### config.mk
export PLATFORM = ihp-sg13g2
export DESIGN_NAME = ram_port_arbiter
export DESIGN_NICKNAME = d
export VERILOG_FILES = /design/src/rtl/ram_port_arbiter.sv
export SDC_FILE = /design/constraint.sdc
export NUM_CORES = 1
export LEC_CHECK = 0
export BUFFER_PORTS_ARGS = -buffer_cell sg13g2_buf_2
export CAP_MARGIN = 20
export CORE_ASPECT_RATIO = 0.8
export CORE_MARGIN = 22
export CORE_UTILIZATION = 43
export CTS_CLUSTER_SIZE = 7
export DETAILED_ROUTE_END_ITERATION = 10
export GPL_TIMING_DRIVEN = 1
export PLACE_DENSITY = 0.87
export SLEW_MARGIN = 15
export SYNTH_ARGS = -nofsm -noshare
export SYNTH_HDL_FRONTEND = slang
export SYNTH_SLANG_ARGS = --single-unit
### constraint.sdc
create_clock -name clk -period 1.45 [get_ports clk]
set_input_delay 0.29 -clock clk [delete_from_list [all_inputs] [get_ports clk]]
set_output_delay 0.29 -clock clk [all_outputs]
set_load 0.05 [all_outputs]
### src/rtl/ram_port_arbiter.sv
// ram_port_arbiter
//   Shares one single-ported, synchronous-read RAM between the instruction
//   fetch requester (if_*) and the load/store requester (d_*). Data has fixed
//   priority. A starvation counter gives fetch the port after STARVE_MAX
//   consecutive data grants that fetch had to wait through. At most one RAM
//   access is made per cycle. Read data comes back one cycle after the grant
//   and is steered to whichever requester issued the read.
//
// Ports
//   clk, reset                     clock and synchronous active-high reset
//   if_req/if_addr                 fetch read request (held until if_gnt)
//   if_gnt/if_rvalid/if_rdata      fetch grant and read response
//   d_req/d_we/d_addr/d_wdata      load/store request (held until d_gnt)
//   d_gnt/d_rvalid/d_rdata         data grant and load response
//   ram_en/ram_we/ram_addr/ram_wdata/ram_rdata   RAM macro interface
module ram_port_arbiter #(
  parameter int ADDR_W     = 12,
  parameter int DATA_W     = 32,
  parameter int STARVE_MAX = 3
) (
  input  logic              clk,
  input  logic              reset,
  input  logic              if_req,
  input  logic [ADDR_W-1:0] if_addr,
  output logic              if_gnt,
  output logic              if_rvalid,
  output logic [DATA_W-1:0] if_rdata,
  input  logic              d_req,
  input  logic              d_we,
  input  logic [ADDR_W-1:0] d_addr,
  input  logic [DATA_W-1:0] d_wdata,
  output logic              d_gnt,
  output logic              d_rvalid,
  output logic [DATA_W-1:0] d_rdata,
  output logic              ram_en,
  output logic              ram_we,
  output logic [ADDR_W-1:0] ram_addr,
  output logic [DATA_W-1:0] ram_wdata,
  input  logic [DATA_W-1:0] ram_rdata
);

  // Number of consecutive data grants that fetch has waited through.
  logic [3:0] starve_cnt;
  // {data load issued, fetch issued} in the previous cycle.
  logic [1:0] rd_owner;
  logic       fetch_starved;

  assign fetch_starved = (starve_cnt == 4'(STARVE_MAX));

  // Grant is combinational in the request cycle; nothing is granted in reset.
  always_comb begin
    // NOTE: every output of a combinational block gets a default up front so
    // no path leaves it unassigned, which would otherwise infer a latch.
    if_gnt = 1'b0;
    d_gnt  = 1'b0;
    if (!reset) begin
      if (d_req && !(if_req && fetch_starved)) d_gnt  = 1'b1;
      else if (if_req)                         if_gnt = 1'b1;
    end
  end

  // RAM port is driven from the winner; address and data idle at zero.
  always_comb begin
    ram_en    = if_gnt | d_gnt;
    ram_we    = d_gnt & d_we;
    ram_addr  = '0;
    ram_wdata = '0;
    if (d_gnt) begin
      ram_addr  = d_addr;
      ram_wdata = d_wdata;
    end else if (if_gnt) begin
      ram_addr  = if_addr;
    end
  end

  // NOTE: state is updated with non-blocking assignments so every register
  // samples the pre-edge values, independent of statement order.
  always_ff @(posedge clk) begin
    if (reset) begin
      starve_cnt <= 4'd0;
      rd_owner   <= 2'b00;
    end else begin
      if (if_gnt || !if_req)
        starve_cnt <= 4'd0;
      else if (d_gnt && !fetch_starved)
        starve_cnt <= starve_cnt + 4'd1;
      rd_owner <= {d_gnt & ~d_we, if_gnt};
    end
  end

  // The reset term drops a read that was granted in the cycle just before
  // reset: its tag is still in rd_owner during the first reset cycle.
  assign if_rvalid = rd_owner[0] & ~reset;
  assign d_rvalid  = rd_owner[1] & ~reset;
  assign if_rdata  = if_rvalid ? ram_rdata : '0;
  assign d_rdata   = d_rvalid  ? ram_rdata : '0;

endmodule

# Yosys cells after proc, flatten, opt, wreduce, memory -nomap -nowiden
# Cells that the tools add are included.
# totals
reg_bits	6
latch_bits	0
ram_bits	0
rom_bits	0
in_bits	93
output_inout_bits	114
wordCells	29
mem_count	0
# op_classes
addsub	1
multipliers	0
div	0
n_lt_le_gt_ge	0
eq_ne	1
shift	0
muxes	10
bitwise_logic	7
reduce_logical	8
# ops
op	n
two-way mux 32 bit	3
two-way mux 12 bit	2
two-way mux 1 bit	5
adder 4 x 1 -> 4 bit (second input constant)	1
AND 1 bit	4
== test 4 x 2 -> 1 bit (second input constant)	1
logical AND 1 bit	3
logical NOT 1 bit	3
inverter 1 bit	2
OR reduction 2 bit	1
logical OR 1 bit	1
OR 1 bit	1

# Longest topological paths before layout
# Gate-level depths: netlist (run 1).
# logic_depth
ltp_word	8
ltp_mapped	6
depth_no_buf	3

# Least setup slack after synthesis (run 1)
# Ideal clock, no wire load.
# synth_path
path_type	input -> output
start	input reset
end	output ram_wdata[28]
arrival_ps	1224
required_ps	1160
setup_slack_ps	-64
cell_stages	3
path_buffers	2
path_cell_list	buf_2 > buf_1 > nor4_1
# synth_via
elab_chain_len	2
# synth_lines
item	line	rtl
from (decl)	22	input logic reset,
two-way mux 1 bit	56	if (!reset) begin
two-way mux 32 bit	68	if (d_gnt) begin
to (decl)	38	output logic [DATA_W-1:0] ram_wdata,
# No other way between the ends.

# Worst setup path after layout (run 1)
# layout_path
start	register starve_cnt[3]
end	output ram_addr[10]
# layout_via
elab_chain_len	8
word_cells_on_any_way	10
cone_classes	eq/ne: 1; mux: 6; reduce/logical: 3
# layout_lines
item	line	rtl
from (decl)	43	logic [3:0] starve_cnt;
from (signal assigned)	86	starve_cnt <= starve_cnt + 4'd1;
== test 4 x 2 -> 1 bit *	48	assign fetch_starved = (starve_cnt == 4'(STARVE_MAX));
logical AND 1 bit *	57	if (d_req && !(if_req && fetch_starved)) d_gnt = 1'b1;
logical NOT 1 bit *	57	
logical AND 1 bit *	57	
two-way mux 1 bit	57	
two-way mux 1 bit	56	
two-way mux 12 bit	71	end else if (if_gnt) begin
two-way mux 12 bit *	68	
to (decl)	37	output logic [ADDR_W-1:0] ram_addr,
# Every way passes the cells marked *; elsewhere a longest branch is shown, timed or not.

==> impl_metrics.ini, run 1 <==
[yosys]
synth-seq-cells = 6
yosysTopAreaCellShare_pct = 19.48
seq_area_frac_synth_pct = 9.071
synth_top_area_cell = nor4_2
yosysUniqueCellTypes = 25
synth_commonest_cells = and2_1, nand3b_1, inv_1, nor4_2, nand4_1
syn_inst = 269
synth.avg_cell_area_um2 = 12.05
yosysWarnings = 1
synthFlopType = dfrbpq_1
synth.most_common_cell = and2_1
ys_top_cells_by_area = nor4_2, and2_1, nand3b_1
synth_area_mm2 = 0.003241

[global_route]
grt-ovfl-total = 0
grt_antenna_before_repair = 0
first_global_vias = 2599
grt_usage_pct = 10.20
grt_pass1_wl_um = 19200
grt_max_degree = 9

[sta]
relSlewSlack_pct = 90.84
whs_ns = 0.2763
final.setup.worst_slack_ns = 0.05691
slew_violations = 0
tightest_slew_ns = 0.2298
final-hold-violation-count = 0
fin_crit_sh_pct = 96.08
fin_tns_setup_ns = 0
clock.fmax_mhz = 717.8
timing.final.crit_period_ns = 1.393
drv_fanout = 0
setup_viol = 0
final.setup_skew_ns = 0.001394

[setup_path]
worst_ep_arrival_time_ns = 1.10
start_kind = flop
cp_slowest_cell = dfrbpq_1
required_ns = 1.16
critPathMaxFanout = 8
cpMostUsedCell = nand4_1
path_buf_inv = 3
slowest_delay_ns = 0.20
critical_path_class = flop to primary output
path_delay_family = buffers and inverters
critPathCaptureType = primary output
critical_path.cell_chain = nor2_2 > buf_2 > buf_8 > nand4_1 > nand4_1 > buf_4

[clocking]
cts_hold_buf = 0
cts-root-buf = buf_4
cts_made_buffers = 3
cts.sinks = 6
clk_pin_slew_worst_paths_ns = 0.03
cts_tree = done
cts_max_path_buffers = 2
htreeDepth = 1
clock_latency_ns = 0.16

[final_layout]
fillers = 370
nets = 603
antenna_cells = 0
drive_above_1_share_pct = 52.95
fin_area_mm2 = 0.005431
area_growth_pct = 67.58
final_core_util_pct = 74.08
stdcell_count = 508
regArea_um2 = 293.9
multi_input_area_mm2 = 0.002375

[floorplanning]
die-width_um = 141.1
coreArea_mm2 = 0.007330
die-area_mm2 = 0.01716
core.rowCount = 20
tap_cells = 0
start_util_pct = 44.21
die_y_um = 121.6
ioPinCount = 207

[pwr]
power_mw = 0.8550
p_per_area_mw_per_mm2 = 157.4
irDropWorstVdd_mv = 1.220
p_leak_nw = 159.9

[route]
wirelength_um = 13780
postRouteAntennaNets = 0
drt-metal2-wl_um = 7433
via_count = 2668
drt_iter0_drc = 110
wire_per_inst_um = 27.12
dr.pass1.iters = 4
drc = 0
wl_metal3_um = 5773
wl_metal4_um = 572
vias_per_cell = 5.252
top_layer = Metal4

[place]
dpl.hpwl_um = 12150
pre_cts_ws_ns = 0.04487
portBuffers = 206
gp_congestion = 0.6274
placed_cells_incl_taps = 503
placed_cell_area_mm2 = 0.005291

[run]
maxCapViolCount = 0

[min_path]
min_path_type = input port to flop

[status]
status = finished clean
## path summary, 6_finish.rpt
path                                   start  cells past startpoint  slack, ns                    endpoint
setup reg to reg  starve_cnt[0]$_SDFFE_PP0P_                      5       0.52      rd_owner[1]$_SDFF_PP0_
hold / removal                          d_we                      2       0.28      rd_owner[1]$_SDFF_PP0_
setup / recovery  starve_cnt[3]$_SDFFE_PP0P_                      6       0.06                ram_addr[10]
hold reg to reg   starve_cnt[0]$_SDFFE_PP0P_                      1       0.30  starve_cnt[0]$_SDFFE_PP0P_
## worst reg2reg max path, stage by stage (launching register included)
cell,delay [ns]
dfrbpq_1,0.20
and2_1,0.09
and3_2,0.12
buf_8,0.09
buf_2,0.12
nor4_1,0.15
## area by class of cell
type	instances	share of cell area (%)
Clock buffer	3	0.8019
Inverter	36	3.642
Multi-Input combinational cell	193	43.74
Sequential cell	6	5.413
Tie cell	6	0.8019
Timing Repair Buffer	264	45.61
## report_power, final
| part | total [mW] | internal (mW) | switching [mW] |
|---|---|---|---|
| sequential | 0.229 | 0.228 | 0.00107 |
| clock | 0.111 | 0.0752 | 0.0359 |
| combinational | 0.515 | 0.202 | 0.313 |
## cells in the final DEF (no fill, tap or decap)
| cell | instances |
|---|---|
| a21oi_2 | 1 |
| nor2b_2 | 1 |
| nand3b_1 | 37 |
| buf_2 | 215 |
| dfrbpq_1 | 6 |
| nand3_1 | 2 |
| nor2b_1 | 4 |
| nand2b_1 | 1 |
| inv_1 | 35 |
| inv_2 | 1 |
| nor2_2 | 1 |
| buf_8 | 6 |
| nor4_2 | 29 |
| xor2_1 | 1 |
| a21o_1 | 12 |
| tiehi | 6 |
| nor2_1 | 3 |
| xnor2_1 | 1 |
| nor4_1 | 5 |
| nand4_1 | 24 |
| nand2_1 | 1 |
| buf_1 | 33 |
| nor3_2 | 1 |
| a21oi_1 | 3 |
| buf_4 | 13 |
| and2_1 | 65 |
| and3_2 | 1 |
## cells by family after synthesis
group	count (synthesis)	share of synthesized area, %
AOI/OAI and AO/OA	16	5.823
buffers and inverters	69	17.58
DFF	6	9.071
xor gates and xnor gates	2	0.8959
other	1	0.2240
and+or+nand+nor	175	66.41
## what timing repair did
item	in CTS	in global routing
resized for setup	6	14
setup buffers	2	0
pin swaps	1	1
setup endpoints to repair	24	24
## flip-flops by register name (all words and copies together), names as in the netlist
name / flops
starve_cnt: 4
rd_owner: 2
## metal layers
layer   GRT usage [%]  up-vias
Metal5              0        -
Metal4         0.3404        0
Metal3          14.76       98
Metal2          27.60     1175
Metal1              -     1395
(Power assumes the default switching activity.)
==> run 2, diff against run 1 <==
--- a/config.mk
+++ b/config.mk
@@ -14,6 +14,7 @@
 export DETAILED_ROUTE_END_ITERATION = 10
 export GPL_TIMING_DRIVEN = 1
 export PLACE_DENSITY = 0.87
+export RECOVER_POWER = 100
 export SLEW_MARGIN = 15
 export SYNTH_ARGS = -nofsm -noshare
 export SYNTH_HDL_FRONTEND = slang
==> constraint.sdc (replaced) <==
create_clock -name clk -period 1.8 [get_ports clk]
set_input_delay 0.36 -clock clk [delete_from_list [all_inputs] [get_ports clk]]
set_output_delay 0.36 -clock clk [all_outputs]
set_load 0.05 [all_outputs]
==> impl_metrics.ini, run 2 (same netlist as run 1, synthesis figures left out) <==
[floorplanning]
die_y_um = 121.6
start_util_pct = 44.21
die-area_mm2 = 0.01716
die-width_um = 141.1
coreArea_mm2 = 0.007330
core.rowCount = 20
tap_cells = 0
ioPinCount = 207

[sta]
tightest_slew_ns = 0.2714
final.setup_skew_ns = 0.001733
drv_fanout = 0
relSlewSlack_pct = 89.18
clock.fmax_mhz = 589.2
fin_crit_sh_pct = 94.30
final.setup.worst_slack_ns = 0.1027
final-hold-violation-count = 0
timing.final.crit_period_ns = 1.697
rsz0062_at_grt = false
slew_violations = 0
fin_tns_setup_ns = 0
setup_viol = 0

[status]
status = finished clean

[route]
wl_metal3_um = 5732
postRouteAntennaNets = 0
wirelength_um = 13520
via_count = 2657
drc = 0
drt-metal2-wl_um = 7302
dr.pass1.iters = 4
wire_per_inst_um = 27.26
drt_iter0_drc = 117
vias_per_cell = 5.357
wl_metal4_um = 486

[setup_path]
cp_slowest_cell = dfrbpq_1
start_kind = flop
critPathCaptureType = primary output
critPathMaxFanout = 8
required_ns = 1.44
path_buf_inv = 3
critical_path_class = flop to primary output
worst_ep_arrival_time_ns = 1.34
cpMostUsedCell = buf_1
critical_path.cell_chain = and2_1 > buf_1 > buf_1 > a21o_1 > nand4_1 > buf_2
slowest_delay_ns = 0.22
path_delay_family = buffers and inverters

[place]
gp_congestion = 0.6300
dpl.hpwl_um = 12260
portBuffers = 206
pre_cts_ws_ns = 0.1367

[final_layout]
drive_above_1_share_pct = 30.04
antenna_cells = 0
top_register = starve_cnt
final_cell_mix = buf_2, buf_1, and2_1
final_core_util_pct = 66.29
fillers = 464
reg.largest.list = starve_cnt (4), rd_owner (2)
nets = 591
largest_register_ffs = 4
area_growth_pct = 49.94
layout_commonest_cell = buf_2

[global_route]
grt-ovfl-total = 0
first_global_vias = 2540
grt_max_degree = 9
grt_usage_pct = 10.12
grt_pass1_wl_um = 19100
grt_antenna_before_repair = 0

[pwr]
irDropWorstVdd_mv = 1.481
p_leak_nw = 170.4
power_mw = 0.6587
p_per_area_mw_per_mm2 = 135.6

[clocking]
cts_tree = done
cts_setup_buffers = 0
htreeDepth = 1
cts.sinks = 6
cts_max_path_buffers = 2
cts-root-buf = buf_4
clk_pin_slew_worst_paths_ns = 0.03
cts_made_buffers = 3
clock_latency_ns = 0.16

[min_path]
min_path_type = flop to flop

[run]
maxCapViolCount = 0
==> run 2: layout make-up <==
cell class | instances | area [um^2] | area share, %
multi-input cells | 193 | 2203 | 45.33
repair buffers | 252 | 2077 | 42.76
flip-flops and latches | 6 | 293.9 | 6.049
inverters | 36 | 197.8 | 4.070
clock buffers | 3 | 43.55 | 0.8962
tie cells | 6 | 43.55 | 0.8962
==> run 2: metal layers <==
metal	global-route usage (%)	part of all wire [%]
Metal2	27.63	54
Metal5	0	0
Metal3	14.30	42
Metal4	0.5674	3.6
==> run 2: through the flow <==
| step | cells | hold WS, ns | instance area [um^2] |
|---|---|---|---|
| 6_report | 496 | 0.3109 | 4859 |
| 5_1_grt | 496 | 0.3258 | 4859 |
| 4_1_cts | 496 | 0.3125 | 5178 |
| 3_5_place_dp | 493 | 0.3030 | 5135 |
| 3_3_place_gp | 493 | 0.2880 | 5135 |
| 2_1_floorplan | 274 | 0.2682 | 3277 |
==> run 2: where the power goes <==
group	internal (mW)	total [mW]	switching, mW
logic	0.140	0.384	0.244
registers	0.184	0.185	0.00106
clock network	0.0606	0.0897	0.0290
==> run 2: path summary, 6_finish.rpt <==
check        slack [ns]                       start                         end  depth (start not counted)
max                0.10  starve_cnt[0]$_SDFFE_PP0P_                ram_addr[10]                          6
min                0.31  starve_cnt[0]$_SDFFE_PP0P_  starve_cnt[0]$_SDFFE_PP0P_                          1
max reg2reg        0.83  starve_cnt[0]$_SDFFE_PP0P_      rd_owner[0]$_SDFF_PP0_                          4
min reg2reg        0.31  starve_cnt[0]$_SDFFE_PP0P_  starve_cnt[0]$_SDFFE_PP0P_                          1
==> run 2: worst register-to-register path, delay by kind of cell, from the launching register on <==
| kind | cells | stage delay (ns) |
|---|---|---|
| AND/OR/NAND/NOR | 2 | 0.32 |
| flip-flops | 1 | 0.22 |
| buffers and inverters | 1 | 0.18 |
| AO/OA/AOI/OAI | 1 | 0.12 |
==> run 2: what timing repair did <==
action                     CTS  global route
setup endpoints to repair    0             1
gates resized for setup      0             1
hold buffers                 0             0
